`src/rtl/pcm_spi_pkg.sv`:
```
// Shared types for the PCM-to-SPI streamer: FSM states, SPI mode and a
// helper that decides which SCK toggles advance the transmit shift register.
package pcm_spi_pkg;

   typedef enum logic [2:0] {
      st_idle,
      st_lead,
      st_shift,
      st_trail,
      st_gap
   } state_t;

   typedef struct packed {
      logic cpol;
      logic cpha;
   } spi_mode_t;

   // leading : this toggle moves SCK away from its idle level
   // first   : this is the very first toggle of the frame
   // CPHA=0 changes data on trailing edges (MSB is already on sdo during LEAD).
   // CPHA=1 changes data on leading edges, but the first leading edge only
   // exposes the MSB that was loaded, so it must not shift.
   function automatic logic is_shift_toggle(spi_mode_t mode, logic leading, logic first);
      logic shift;
      if (mode.cpha) begin
         shift = leading & ~first;
      end else begin
         shift = ~leading;
      end
      return shift;
   endfunction

endpackage

```
`src/rtl/pcm_frame_fifo.sv`:
```
// Frame FIFO: register-array storage, pointers carry one extra wrap bit so
// full and empty are distinguished without a separate counter.
module pcm_frame_fifo
#(
   parameter int WIDTH = 32,
   parameter int DEPTH = 8
) (
   input  logic                     clk,
   input  logic                     reset_n,
   input  logic                     wr_en,
   input  logic [WIDTH-1:0]         wr_data,
   input  logic                     rd_en,
   output logic [WIDTH-1:0]         rd_data,
   output logic                     full,
   output logic                     empty,
   output logic [$clog2(DEPTH):0]   level
);

   localparam int AW = $clog2(DEPTH);
   localparam logic [AW:0] FULL_LEVEL = (AW+1)'(DEPTH);

   logic [WIDTH-1:0] mem_q [DEPTH];
   logic [AW:0]      wr_ptr_q;
   logic [AW:0]      rd_ptr_q;
   logic             do_wr;
   logic             do_rd;

   assign level   = wr_ptr_q - rd_ptr_q;
   assign full    = (level == FULL_LEVEL);
   assign empty   = (wr_ptr_q == rd_ptr_q);
   assign do_rd   = rd_en & ~empty;
   // A write into a full FIFO is only honoured when a pop frees a slot in the same clk.
   assign do_wr   = wr_en & (~full | do_rd);
   assign rd_data = mem_q[rd_ptr_q[AW-1:0]];

   // Storage array; no reset so it maps onto plain memory.
   always_ff @(posedge clk) begin
      if (do_wr) begin
         mem_q[wr_ptr_q[AW-1:0]] <= wr_data;
      end
   end

   // Read and write pointers, free-running with wrap bit.
   always_ff @(posedge clk or negedge reset_n) begin
      if (!reset_n) begin
         wr_ptr_q <= '0;
         rd_ptr_q <= '0;
      end else begin
         if (do_wr) begin
            wr_ptr_q <= wr_ptr_q + 1'b1;
         end
         if (do_rd) begin
            rd_ptr_q <= rd_ptr_q + 1'b1;
         end
      end
   end

endmodule

```
`src/rtl/pcm_spi_streamer.sv`:
```
// PCM frame streamer: buffers multi-channel sample frames and sends each one
// as a single SPI transaction (cs_n framed, MSB first, configurable mode).
// Each frame: LEAD half-period, 2N SCK toggles, TRAIL half-period, then
// GAP_HP half-periods with cs_n high before the next frame may start.
module pcm_spi_streamer
   import pcm_spi_pkg::*;
#(
   parameter int DATA_W     = 16,
   parameter int CHANNELS   = 2,
   parameter int FIFO_DEPTH = 8,
   parameter int CLK_DIV    = 4,
   parameter bit CPOL       = 1'b0,
   parameter bit CPHA       = 1'b0,
   parameter int GAP_HP     = 2
) (
   input  logic                          clk,
   input  logic                          reset_n,
   input  logic [CHANNELS*DATA_W-1:0]    s_data,
   input  logic                          s_valid,
   output logic                          s_ready,
   output logic                          sck,
   output logic                          cs_n,
   output logic                          sdo,
   output logic [$clog2(FIFO_DEPTH):0]   fifo_level,
   output logic                          busy,
   output logic                          underrun
);

   localparam int N  = CHANNELS * DATA_W;
   localparam int CW = $clog2(CLK_DIV + 1);
   localparam int TW = $clog2(2 * N + 1);
   localparam int GW = $clog2(GAP_HP + 1);

   localparam logic [CW-1:0] HP_LAST  = CW'(CLK_DIV - 1);
   localparam logic [TW-1:0] TOG_LAST = TW'(2 * N);
   localparam logic [GW-1:0] GAP_LAST = GW'(GAP_HP - 1);
   localparam spi_mode_t     MODE     = '{cpol: CPOL, cpha: CPHA};

   // FIFO interface
   logic         fifo_wr;
   logic         fifo_rd;
   logic         fifo_full;
   logic         fifo_empty;
   logic [N-1:0] fifo_rd_data;

   // FSM and datapath state
   state_t       state_q,  state_d;
   logic [CW-1:0] hp_cnt_q, hp_cnt_d;
   logic [TW-1:0] tog_q,    tog_d;
   logic [TW-1:0] tog_inc;
   logic [GW-1:0] gap_q,    gap_d;
   logic [N-1:0]  shreg_q,  shreg_d;
   logic          sck_q,    sck_d;
   logic          cs_n_q,   cs_n_d;
   logic          underrun_q, underrun_d;
   logic          seen_q;
   logic          hp_done;
   logic          launch;

   // full is exactly level == FIFO_DEPTH, so this is level < FIFO_DEPTH.
   assign s_ready = ~fifo_full;
   assign fifo_wr = s_valid & s_ready;

   pcm_frame_fifo #(
      .WIDTH (N),
      .DEPTH (FIFO_DEPTH)
   ) u_fifo (
      .clk     (clk),
      .reset_n (reset_n),
      .wr_en   (fifo_wr),
      .wr_data (s_data),
      .rd_en   (fifo_rd),
      .rd_data (fifo_rd_data),
      .full    (fifo_full),
      .empty   (fifo_empty),
      .level   (fifo_level)
   );

   assign hp_done = (hp_cnt_q == HP_LAST);
   assign tog_inc = tog_q + 1'b1;

   // Next-state logic: half-period timing, SCK toggling, shifting and framing.
   always_comb begin
      state_d    = state_q;
      hp_cnt_d   = hp_cnt_q + 1'b1;
      tog_d      = tog_q;
      gap_d      = gap_q;
      shreg_d    = shreg_q;
      sck_d      = sck_q;
      cs_n_d     = cs_n_q;
      underrun_d = underrun_q;
      fifo_rd    = 1'b0;
      launch     = 1'b0;

      unique case (state_q)
         st_idle: begin
            hp_cnt_d = '0;
            sck_d    = MODE.cpol;
            cs_n_d   = 1'b1;
            launch   = ~fifo_empty;
         end

         st_lead: begin
            if (hp_done) begin
               hp_cnt_d = '0;
               state_d  = st_shift;
            end
         end

         st_shift: begin
            if (hp_done) begin
               hp_cnt_d = '0;
               sck_d    = ~sck_q;
               tog_d    = tog_inc;
               // Odd toggle numbers move SCK away from CPOL (leading edges).
               if (is_shift_toggle(MODE, tog_inc[0], tog_q == '0)) begin
                  shreg_d = shreg_q << 1;
               end
               if (tog_inc == TOG_LAST) begin
                  state_d = st_trail;
               end
            end
         end

         st_trail: begin
            if (hp_done) begin
               hp_cnt_d = '0;
               cs_n_d   = 1'b1;
               gap_d    = '0;
               state_d  = st_gap;
            end
         end

         st_gap: begin
            if (hp_done) begin
               hp_cnt_d = '0;
               gap_d    = gap_q + 1'b1;
               if (gap_q == GAP_LAST) begin
                  gap_d = '0;
                  if (!fifo_empty) begin
                     // Chain straight into the next frame so cs_n stays high
                     // for exactly GAP_HP half-periods between frames.
                     launch = 1'b1;
                  end else begin
                     state_d = st_idle;
                     if (seen_q) begin
                        underrun_d = 1'b1;
                     end
                  end
               end
            end
         end

         default: begin
            state_d = st_idle;
         end
      endcase

      if (launch) begin
         fifo_rd  = 1'b1;
         shreg_d  = fifo_rd_data;
         cs_n_d   = 1'b0;
         sck_d    = MODE.cpol;
         tog_d    = '0;
         hp_cnt_d = '0;
         state_d  = st_lead;
      end
   end

   // State registers; reset raises cs_n immediately and drops any frame in flight.
   always_ff @(posedge clk or negedge reset_n) begin
      if (!reset_n) begin
         state_q    <= st_idle;
         hp_cnt_q   <= '0;
         tog_q      <= '0;
         gap_q      <= '0;
         shreg_q    <= '0;
         sck_q      <= MODE.cpol;
         cs_n_q     <= 1'b1;
         underrun_q <= 1'b0;
      end else begin
         state_q    <= state_d;
         hp_cnt_q   <= hp_cnt_d;
         tog_q      <= tog_d;
         gap_q      <= gap_d;
         shreg_q    <= shreg_d;
         sck_q      <= sck_d;
         cs_n_q     <= cs_n_d;
         underrun_q <= underrun_d;
      end
   end

   // Remembers that a frame was accepted, so underrun cannot fire before streaming starts.
   always_ff @(posedge clk or negedge reset_n) begin
      if (!reset_n) begin
         seen_q <= 1'b0;
      end else if (fifo_wr) begin
         seen_q <= 1'b1;
      end
   end

   // With CPHA=1 the MSB only appears on sdo at the first SCK edge.
   assign sdo      = ~cs_n_q & shreg_q[N-1] & (~MODE.cpha | (tog_q != '0));
   assign sck      = sck_q;
   assign cs_n     = cs_n_q;
   assign busy     = (state_q != st_idle);
   assign underrun = underrun_q;

endmodule

```
`config.mk`:
```
export PLATFORM = ihp-sg13g2
export DESIGN_NAME = pcm_spi_streamer
export DESIGN_NICKNAME = d
export VERILOG_FILES = /design/src/rtl/pcm_spi_pkg.sv /design/src/rtl/pcm_frame_fifo.sv /design/src/rtl/pcm_spi_streamer.sv
export SDC_FILE = /design/constraint.sdc
export NUM_CORES = 1
export LEC_CHECK = 0
export ABC_AREA = 1
export BUFFER_PORTS_ARGS = -buffer_cell sg13g2_buf_2
export CAP_MARGIN = 20
export CORE_ASPECT_RATIO = 1.5
export CORE_UTILIZATION = 56
export CTS_CLUSTER_DIAMETER = 50
export CTS_CLUSTER_SIZE = 7
export DETAILED_ROUTE_END_ITERATION = 6
export PLACE_DENSITY = 0.78
export SLEW_MARGIN = 20
export SYNTH_ARGS = -nofsm -noshare
export SYNTH_HDL_FRONTEND = slang
export SYNTH_SLANG_ARGS = --single-unit
export TNS_END_PERCENT = 10
```
`constraint.sdc`:
```
create_clock -name clk -period 1.15 [get_ports clk]
set_input_delay 0.23 -clock clk [delete_from_list [all_inputs] [get_ports clk]]
set_output_delay 0.23 -clock clk [all_outputs]
set_load 0.05 [all_outputs]
```
==> metrics list, run 1 <==
- Area fraction in compound gates after synthesis: 8.71%
- The signal on the critical path passes through nand2_2 > a21oi_2 > buf_1 > xnor2_1 > nor2b_2 > nand2_2 > buf_8 > nand4_1 > buf_2 > buf_16 > buf_16 > nand2_2 > nand2_1.
* Combined global-route utilization of all metal layers: 13.2%
* Max_slew headroom: 88.6%
* Antenna cells: 0
- In this run the mean area of a mapped cell was 15.7 µm².
- The core region is 53900 µm².
* Clock tree from TritonCTS: done
- The total count of max-transition violations in the final report is 0.
* Worst-case setup margin in the final layout: -0.413 ns
* Final Hold Viols: 0
- Setup violations remaining at the end of the flow were counted as 317.
- Launch instance of the worst register-to-register path: u_fifo.rd_ptr_q[0]
- By area, the combinational part of the netlist is dominated by simple AND/OR/NAND/NOR gates.
- Kind of cell adding the most delay to the critical path: buffers and inverters
* Horiz. Die Dim: 226 µm
- The detail route stage leaves a number of antenna-violating nets equal to 0.
- Clock skew: 0.00792 ns
- The H-tree was split into 3 levels.
- Most frequent standard cell in the layout excluding fill and tap cells: nand2_1
* Routability-driven placement congestion ratio: 0.476
* Synth-to-layout area growth: 33.8%
- The worst-case IR drop observed on VDD is 30.9 mV.
* Maximum clock insertion buffer count: 3
- Syn Inst Count: 1947
- On the critical path, the stage with the largest delay is an instance of dfrbpq_2.
* Portion of netlist area occupied by mux cells: 0.178%
- Pin placement for this block handled 45 I/O pins.
- At the worst endpoint, the required time is 1.30 ns.
* Effective utilization at floorplan: 56.6%
- Violated checks: setup timing
- PortBufs: 44
- STA puts the critical path data arrival time at 1.71 ns.
* Transition time at the pin with the least slew margin: 0.285 ns
- The die covers 72400 µm².
- Number of max-fanout violations in the final report: 0
* Leakage power total: 1240 nW
* Pre-Repair DR Iteration Count: 6
- The number of cells on the worst reg-to-reg path is 13.
* Tap Count: 0
- Together, buffers and inverters on the worst path number 5.
- Number of sinks handled by clock tree synthesis: 315
* Parity-gate share of the synthesized area counting xor and xnor cells: 0.714%
- RSZ-0062 raised after global routing: true
- Cell Area, Placed: 35300 µm²
- Post-synthesis cell type count: 31
* Initial drt markers: 1410
- Maximum clock frequency: 0.640 GHz
* Class of the worst hold path: input port to register
- The die is 321 µm tall.
* Maximum single-stage delay on the critical path: 0.22 ns
- Vias in the first global route: 15539
* Yosys warning count: 1
* Power per unit of standard cell area: 1120 nW/µm²
- Run status: finished, violations left
- Post-detailed-route DRC marker count: 0
* Initial antenna violation count: 0
- Fraction of layout instances using a drive strength above 1: 26.8%
- Simple-gate share of the synthesized area: 29.4%
- Top cell by count, worst path: nand2_2
- After clock tree synthesis, the clock-pin slew on the worst setup and hold paths is 0.02 ns.
* Endpoint of the worst register-to-register path: u_fifo.mem_q[3][2]
* Setup slack of the most critical reg-to-reg path: -0.41 ns
- Row generation in the floorplan step produced 75 rows.
* Post-layout min period: 1.56 ns
- Leading cell types in the layout, fill and taps excluded: 361 x nand2_1, 309 x dfrbpq_1, 266 x nand4_1
* Overall via count from detail_route: 16836
* Max-cap viol count: 0
- Min-Delay Path Depth: 3
* Clk Latency, worst-skew pair: 0.28 ns
* Global-route wire length before repair: 112000 µm
- HP Start: s_data[10]
- By startpoint and endpoint, the worst setup path is classified as register to register.
- Wires add up to 77700 µm.
- STA classifies the critical path startpoint as a register.
- Number of buffers inserted during clock tree synthesis: 56
- Post-route clock period utilization: 136%
* Post-synthesis sequential area ratio: 50.6%
- STA classifies the critical path endpoint as a register.
- Layout filler cell count: 1965
- Largest fanout of any net on the critical path: 8
* Largest net degree at the start of global routing: 9
- CTS Root Cell: buf_16
* Worst-case hold path end point: u_fifo.mem_q[2][10]
- In this run, synthesis produced a sequential element count of 315.
- After detailed routing, the number of vias per cell comes to 6.62.
* GRT overflow: 0
- After synthesis the cells add up to 30500 µm².
- Post-DP HPWL: 51900 µm
- After the last flow step, the layout net total stands at 2572.
- The completed layout was analyzed and its total power is 45.5 mW.
* Fin area: 40800 µm²
- After detailed routing, the average wire length per cell comes to 30.6 µm.
- DP Worst Slack: -0.869 ns
==> routing by layer <==
layer   GRT usage [%]  vias up  part of all wire [%]  wire length [µm]
Metal5              0        -                  0.20               156
Metal2           35.9     7780                    51             39900
Metal3           17.8     1227                    37             28900
Metal4           1.38       18                    11              8760
Metal1              -     7811                     -                 -
==> how the worst max path moves through the flow <==
stage | endpoint | from | cells after the start | slack, ns
after floorplan | u_fifo.mem_q[3][20] | u_fifo.wr_ptr_q[0] | 13 | -0.41
after global placement | u_fifo.mem_q[1][27] | u_fifo.wr_ptr_q[2] | 14 | -0.36
after detailed placement | shreg_q[30] | u_fifo.rd_ptr_q[1] | 12 | -0.87
after CTS | s_ready | u_fifo.wr_ptr_q[0] | 8 | -0.25
after global routing | u_fifo.mem_q[3][2] | u_fifo.rd_ptr_q[1] | 13 | -0.50
final | u_fifo.mem_q[3][2] | u_fifo.rd_ptr_q[0] | 13 | -0.41
==> flip-flops by register name, summed over array words and instances, names as in the netlist <==
register         flops
sck                  1
u_fifo.rd_ptr_q      4
underrun             1
seen_q               1
u_fifo.mem_q       256
hp_cnt_q             3
cs_n                 1
gap_q                2
u_fifo.wr_ptr_q      4
tog_q                7
shreg_q             32
state_q              3
==> cells in the mapped netlist <==
cell      number  share of area, %
a21o_1         7              0.29
a21oi_1      116               3.5
a21oi_2       19              0.90
a221oi_1      20              0.95
a22oi_1       34               1.2
and2_1         1             0.030
buf_1        125               3.0
buf_2         15              0.45
buf_4         11              0.52
buf_8         62               4.8
dfrbpq_1     315                51
inv_1         74               1.3
inv_2          3             0.071
inv_4          2             0.071
inv_8          2              0.12
mux2_1         3              0.18
nand2_1      570                14
nand2_2        5              0.18
nand2b_1      41               1.2
nand3_1       27              0.80
nand4_1      266               9.5
nor2_1        61               1.5
nor2_2         5              0.18
nor2b_1       66               2.0
nor2b_2        1             0.042
nor3_1         8              0.24
nor4_1         8              0.29
o21ai_1       64               1.9
tiehi          1             0.024
xnor2_1       12              0.57
xor2_1         3              0.14
==> final cells by class <==
type | count | area (µm²) | area share (%)
clock inverter | 2 | 10.9 | 0.0267
sequential | 315 | 15400 | 37.8
inverter | 81 | 497 | 1.22
multi-input combinational | 1337 | 12900 | 31.7
timing repair buffer | 490 | 7400 | 18.1
clock buffer | 61 | 2680 | 6.57
tie | 256 | 1860 | 4.55
==> per-stage QoR <==
stage / std cells / util, % / TNS, ns / hold WS, ns
after floorplan: 2202 / - / -117.07 / 0.258
after global routing: 2542 / 75.7 / -112.22 / 0.107
after detailed placement: 2445 / 65.5 / -97.14 / 0.278
after global placement: 2440 / 65.4 / -76.48 / 0.278
final: 2542 / 75.7 / -96.64 / 0.195
after CTS: 2534 / 73.2 / -61.18 / 0.150
==> kinds of logic after synthesis <==
logic type | Yosys count
buffers and inverters | 294
XOR/XNOR | 15
flip-flops | 315
multiplexers | 3
AND/OR/NAND/NOR | 1059
AO/OA/AOI/OAI | 260
other | 1
==> repair_timing <==
item,CTS,global route
setup buffers,27,8
endpoints found under the setup margin,316,316
hold buffers,0,0
pin swaps,32,31
resized for setup,195,253
==> worst min-delay path, cell delays in order <==
cell,delay (ns)
buf_2,0.10
nand4_1,0.06
nand2_1,0.04
==> where the power goes <==
part	internal, mW	total [mW]	switching [mW]
Clock	7.46	11.0	3.55
Combinational	5.81	12.5	6.72
Sequential	20.4	22.0	1.64
Total	33.6	45.5	11.9
Note: power is estimated with default switching activity, not from simulation.
==> inputs of run 2 (changes only) <==
- CORE_UTILIZATION: 56 -> 57
- CTS_BUF_LIST: default -> sg13g2_buf_8
- GPL_TIMING_DRIVEN: default -> 0
- PLACE_DENSITY: 0.78 -> 0.8
==> run 2 against run 1 <==
Largest power group unchanged. Sequential cell count did not move. Clock skew rose by 0.0084 ns. Clock-buffer cell count fell by 4. Global-route usage rose by 5.0 points. Power fell by 5.6%. The run still ends with setup timing unresolved. Critical endpoint is now shreg_q[25]. Combinational power rose by 12%. Setup slack got worse by 0.099 ns.
==> metrics list, run 2 (synthesis gave the netlist of run 1 again) <==
- The remaining number of nets flagged by the antenna check after routing was 0 (unchanged).
- Tracing the worst setup path back leads to its startpoint at u_fifo.rd_ptr_q[0].
- Core Box Area: 52600 µm² (-2.3%)
* Number of placed cells counting well taps: 2388 (-2.3%)
- Max_slew headroom: 88.3% (-0.32 points)
* Mean routed wirelength per cell: 42.9 µm (+40%)
- Largest fanout of any net on the critical path: 8 (unchanged)
- The transition time at the pin with the least slew margin came to 0.293 ns (+0.00798 ns).
- Horiz. Die Dim: 224 µm (-0.74%)
* Top cell by count, worst path: buf_8
- The number of rows in the core area was 74 (-1.3%).
- Setup repair after global routing could not meet its margin everywhere.
* Global-route wire length before repair: 141000 µm (+26%)
- The post-route core utilization is 76.2% (+0.49 points).
* HP Start: s_data[25]
- Post-DP HPWL: 73200 µm (+41%)
* Final slew viol count: 0 (unchanged)
- The signal arrival time at the worst endpoint came to 1.84 ns (+0.13 ns).
- Required time at the endpoint of the critical path: 1.33 ns (+0.03 ns)
- The achievable frequency came to 0.602 GHz (-5.9%).
- Post-detailed-route via-to-cell ratio: 7.47 (+13%)
- Clk Latency, worst-skew pair: 0.31 ns (+0.03 ns)
- Critical-path cell with the highest stage delay: dfrbpq_2
- The total number of tap cells came to 0 (unchanged).
- Power per unit of standard cell area: 1070 nW/µm² (-4.0%)
* Total of hold buffers inserted after clock tree synthesis: 0 (unchanged)
* Min-Delay Path Depth: 3 (unchanged)
- The largest stage delay on the critical path was 0.21 ns (about the same).
- Number of levels the H-tree was split into: 3 (unchanged)
* Final #Nets: 2533 (-1.5%)
- Clock skew: 0.0163 ns (+0.00840 ns)
* Worst-case hold path end point: u_fifo.mem_q[2][25]
- Total Routed Length: 107000 µm (+38%)
* Startpoint type of the worst setup path: register
- Leakage power total: 1170 nW (-5.3%)
- The via count of the first global-routing pass came to 16787 (+8.0%).
- Worst-case setup margin in the final layout: -0.511 ns (-0.0987 ns)
- The worst-case reg-to-reg path depth is 11 (-2).
- Initial drt markers: 2874 (+100%)
* Final setup viols: 315 (-0.63%)
- The final cycle utilization of the critical path was 144% (+8.6 points).
* Non-filler cells in the finished layout: 2500 (-1.7%)
- The TritonCTS sink count was 315 (unchanged).
- The maximum ir drop on the vdd rail is 16.6 mV (-46%).
* Total die area: 71300 µm² (-1.5%)
- TritonCTS built the clock tree.
* Run status: finished, violations left
- Maximum clock insertion buffer count: 3 (unchanged)
- The hold violation count in the final report came to 0 (unchanged).
* Post-detailed-route DRC marker count: 0 (unchanged)
- GRT overflow: 0 (unchanged)
* Antenna cells: 0 (unchanged)
* Combined global-route utilization of all metal layers: 18.2% (+5.0 points)
* Final worst hold slack: 0.215 ns (+0.0205 ns)
* Fraction of layout instances using a drive strength above 1: 26.7% (-0.15 points)
- Synth-to-layout area growth: 31.6%
- Overall via count from detail_route: 18673 (+11%)
- Class of the worst hold path: input port to register
* Post-route setup TNS: -118.45 ns (-21.81 ns)
- Launch instance of the worst register-to-register path: u_fifo.rd_ptr_q[0]
- The worst setup path is captured at a register.
- Number of buffers inserted during clock tree synthesis: 55 (-1.8%)
* Clock slew at the register clock pins of the worst setup and hold paths: 0.04 ns (+0.02 ns)
- The height of the die came to 318 µm (-0.79%).
* Effective utilization at floorplan: 57.9% (+1.4 points)
- The library cells used most frequently in the layout, excluding fill and tap cells, are 334 x nand2_1, 309 x dfrbpq_1, 266 x nand4_1.
* Largest net degree at the start of global routing: 9 (unchanged)
- PortBufs: 11 (-75%)
- The worst-case register-to-register setup slack came to -0.51 ns (-0.10 ns).
* Most frequent standard cell in the layout excluding fill and tap cells: nand2_1
- In this run the clock root is driven by a buf_8.
- Post-layout min period: 1.66 ns (+0.0987 ns)
- The first-pass iteration count of the detailed router is 5 (-1).
- Initial antenna violation count: 0 (unchanged)
- Max-cap viol count: 0 (unchanged)
* Number of max-fanout violations in the final report: 0 (unchanged)
* Number of flip-flops under the largest register name: 256 (unchanged)
* Violated checks: setup timing
- Number of top-level design ports: 45 (unchanged)
- Critical path class: register to register
- The endpoint identified for the worst register-to-register timing path is shreg_q[25].
* Routability-driven placement congestion ratio: 0.534 (+12%)
* Chain of cells forming the critical path: buf_8 > buf_8 > buf_4 > buf_8 > buf_4 > buf_8 > a21oi_1 > nor4_1 > o21ai_1 > nand3_1 > o21ai_1
==> run 2: changes by cell type in the layout (fill, tap and decap cells not counted), moves of 5 or more <==
cell / delta
nor2_1: +10
nor2_2: -10
a21oi_2: -5
buf_4: +8
nand2_1: -27
buf_8: +37
buf_1: -12
a21oi_1: +5
buf_2: -48
nand2_2: +27
buf_16: -27
==> run 2: where the power goes <==
group | switching (mW) | total [mW] | internal [mW]
clock | 3.07 | 6.73 | 3.66
sequential | 1.89 | 22.2 | 20.3
combinational | 8.14 | 14.0 | 5.88
total | 13.1 | 43.0 | 29.9
==> run 2: worst max path at each step <==
stage                          end  slack, ns  depth (start not counted)
2_1_floorplan  u_fifo.mem_q[3][20]      -0.41                         13
3_3_place_gp           shreg_q[26]      -0.70                          9
5_1_grt                shreg_q[25]      -0.57                         11
3_5_place_dp    u_fifo.mem_q[4][9]      -1.40                         15
4_1_cts         u_fifo.mem_q[4][9]      -0.40                         15
6_report               shreg_q[25]      -0.51                         11
==> run 2: critical path, delay by kind of cell, from the launching register on <==
kind / cells / cell delay, ns
flops: 1 / 0.21
compound gates: 3 / 0.37
simple gates: 2 / 0.27
buf+inv: 6 / 0.67
==> run 2: routing by layer <==
metal | wire length [µm] | GRT usage (%) | vias up
Metal5 | 1170 | 0.0676 | -
Metal4 | 26200 | 10.7 | 183
Metal3 | 36200 | 22.2 | 2218
Metal2 | 43800 | 43.4 | 8546
Metal1 | - | - | 7726
==> run 2: layout make-up <==
class	instances	area (µm²)
multi-input cells	1337	13000
flip-flops and latches	315	15400
fillers	1946	12500
clock buffers	57	1340
tie cells	256	1860
inverters	81	519
plain buffers	206	3200
clock inverters	2	18.1
repair buffers	246	4770
==> run 2: per-stage QoR <==
| step | instance area, µm² | worst slack (ns) | power [mW] |
|---|---|---|---|
| final | 40100 | -0.511 | 43.0 |
| after global routing | 40100 | -0.571 | 43.9 |
| after CTS | 38800 | -0.397 | 40.4 |
| after detailed placement | 33700 | -1.40 | 31.9 |
| after global placement | 32500 | -0.698 | 30.5 |
| after floorplan | 32400 | -0.411 | 27.8 |
==> run 2: repair_timing <==
| action | in CTS | in global routing |
|---|---|---|
| resized for setup | 581 | 187 |
| pin swaps | 27 | 42 |
| setup endpoints to repair | 318 | 317 |
| setup buffers | 33 | 28 |
==> inputs of run 3 (changes only) <==
- MAX_ROUTING_LAYER: default -> Metal4
- RECOVER_POWER: default -> 50
==> run 3 against run 2 <==
The flow still finishes with violations (setup timing). Sequential cell count did not move. Final area up 0.15%. Critical path depth down 3. Register-to-register slack worse by 0.097 ns. Final cell count about the same. Power increased by 0.83%. Clock power grew 0.9%. Combinational power about the same. Wire length up 3.4%. Worst hold slack got worse by 0.0033 ns. Largest cell class unchanged.
==> metrics list, run 3 (synthesis gave the netlist of run 1 again) <==
- The area growth from synthesis to layout is 31.8%.
- By startpoint and endpoint, the worst setup path is classified as register to register.
- The die width came to 224 µm (unchanged).
* Required time at the endpoint of the critical path: 1.32 ns (about the same)
- Final slew viol count: 0 (unchanged)
- Clock tree from TritonCTS: done
* Post-DRT Antenna Nets: 0 (unchanged)
* Violated checks: setup timing
- The TritonCTS sink count is 315 (unchanged).
- Arr. time, crit path: 1.93 ns (+0.09 ns)
* Worst-case setup margin in the final layout: -0.608 ns (-0.0970 ns)
- Chip height: 318 µm (unchanged)
* DP Worst Slack: -1.40 ns (unchanged)
- The post-route core utilization is 76.3% (+0.12 points).
- In this run the worst hold path is classified as input port to register.
* Clock skew: 0.0192 ns (+0.00290 ns)
- The area of the die was 71300 µm² (unchanged).
* Total Routed Length: 111000 µm (+3.4%)
* Leading cell types in the layout, fill and taps excluded: 334 x nand2_1, 309 x dfrbpq_1, 266 x nand4_1
* Mean routed wirelength per cell: 44.3 µm (+3.3%)
* Clock slew at the register clock pins of the worst setup and hold paths: 0.04 ns (about the same)
- STA classifies the critical path endpoint as a register.
- Post-route clock period utilization: 153% (+8.4 points)
- Max_slew headroom: 86.4% (-1.9 points)
* Number of levels the H-tree was split into: 3 (unchanged)
- The starting density of the core was 57.9% (unchanged).
* Max-cap viol count: 0 (unchanged)
* Combined global-route utilization of all metal layers: 25.2% (+7.0 points)
- The total number of tap cells came to 0 (unchanged).
- Post-detailed-route via-to-cell ratio: 7.67 (+2.7%)
* Post-layout min period: 1.76 ns (+0.0970 ns)
- PortBufs: 11 (unchanged)
- Leaving out fill and tap cells, the most frequent cell in the layout is nand2_1.
- The total vias in the final route came to 19193 (+2.8%).
- The transition time at the pin with the least slew margin was 0.340 ns (+0.0467 ns).
* CTS Root Cell: buf_8
- The first-pass iteration count of the detailed router is 7 (+2).
- Worst vdd ir: 30.0 mV (+81%)
- Total of hold buffers inserted after clock tree synthesis: 0 (unchanged)
- The run finished, with violations left.
- Antenna cells: 0 (unchanged)
- Leakage power total: 1180 nW (+0.67%)
- Post-DP HPWL: 73200 µm (unchanged)
- Final setup viols: 316 (+0.32%)
- The via count of the first global-routing pass is 16861 (+0.44%).
- Power per unit of standard cell area: 1080 nW/µm² (+0.68%)
- Final #Nets: 2534 (+0.039%)
* Post-detailed-route DRC marker count: 0 (unchanged)
* Maximum clock frequency: 0.569 GHz (-5.5%)
- STA classifies the critical path startpoint as a register.
* Fraction of layout instances using a drive strength above 1: 26.8% (+0.11 points)
- Maximum clock insertion buffer count: 3 (unchanged)
* Largest fanout of any net on the critical path: 8 (unchanged)
* Number of buffers inserted during clock tree synthesis: 55 (unchanged)
- The max-fanout violation count was 0 (unchanged).
- Initial drt markers: 3060 (+6.5%)
- The initial antenna violation count came to 0 (unchanged).
- Setup repair after global routing could not meet its margin everywhere.
- Largest net degree at the start of global routing: 9 (unchanged)
- Clk Latency, worst-skew pair: 0.32 ns (about the same)
* Number of flip-flops under the largest register name: 256 (unchanged)
- The number of rows in the core area was 74 (unchanged).
- Final Hold Viols: 0 (unchanged)
* GRT overflow: 0 (unchanged)
* Number of top-level design ports: 45 (unchanged)
* Core Box Area: 52600 µm² (unchanged)
- The global-route wire length before repair was 141000 µm (+0.29%).
- The placer congestion estimate came to 0.662 (+24%).
-- run 3: layout make-up --
class                           instances  area, µm²
Sequential cell                       315      15400
Multi-Input combinational cell       1337      13000
Buffer                                206       3230
Clock inverter                          2       18.1
Tie cell                              256       1860
Fill cell                            1915      12400
Clock buffer                           57       1340
Inverter                               81        519
Timing Repair Buffer                  247       4800
-- run 3: path summary, 6_finish.rpt --
kind | from | end | slack [ns] | cells after the start
setup / recovery | u_fifo.wr_ptr_q[2] | u_fifo.mem_q[0][14] | -0.61 | 8
hold / removal | s_data[25] | u_fifo.mem_q[4][25] | 0.21 | 3
setup reg to reg | u_fifo.wr_ptr_q[2] | u_fifo.mem_q[0][14] | -0.61 | 8
hold reg to reg | gap_q[1] | gap_q[1] | 0.28 | 1
max in group asynchronous | reset_n | gap_q[0] | 0.17 | 4
min in group asynchronous | reset_n | shreg_q[31] | 0.35 | 2
-- run 3: worst max-delay path: stages (launching register included) --
cell	delay [ns]
dfrbpq_2	0.21
inv_8	0.03
buf_16	0.07
buf_1	0.11
buf_1	0.31
buf_1	0.21
buf_1	0.27
nand4_1	0.26
nand2_1	0.13
-- run 3: stage by stage --
stage | instance area [µm²] | TNS, ns | power, mW | instances | hold WS, ns
after global routing | 40200 | -140.34 | 44.1 | 2501 | 0.194
after detailed placement | 33700 | -340.67 | 31.9 | 2388 | 0.268
after floorplan | 32400 | -117.07 | 27.8 | 2202 | 0.258
final | 40200 | -120.28 | 43.3 | 2501 | 0.212
after CTS | 38800 | -99.00 | 40.4 | 2478 | 0.189
after global placement | 32500 | -83.84 | 30.5 | 2213 | 0.266
-- run 3: per-layer routing --
layer	vias to the layer above	GRT usage [%]	wire, µm
Metal1	7719	-	-
Metal2	8821	43.4	44000
Metal3	2653	22.2	39600
Metal4	0	10.9	27300
Metal5	-	-	0
-- run 3: what timing repair did --
item / CTS / global route
setup buffers: 33 / 29
endpoints found under the setup margin: 318 / 317
resized for setup: 581 / 191
pin swaps: 27 / 44
-- run 3: report_power, final --
part | switching, mW | total (mW) | internal [mW]
clock network | 3.12 | 6.79 | 3.66
registers | 1.93 | 22.3 | 20.3
logic | 8.36 | 14.3 | 5.92
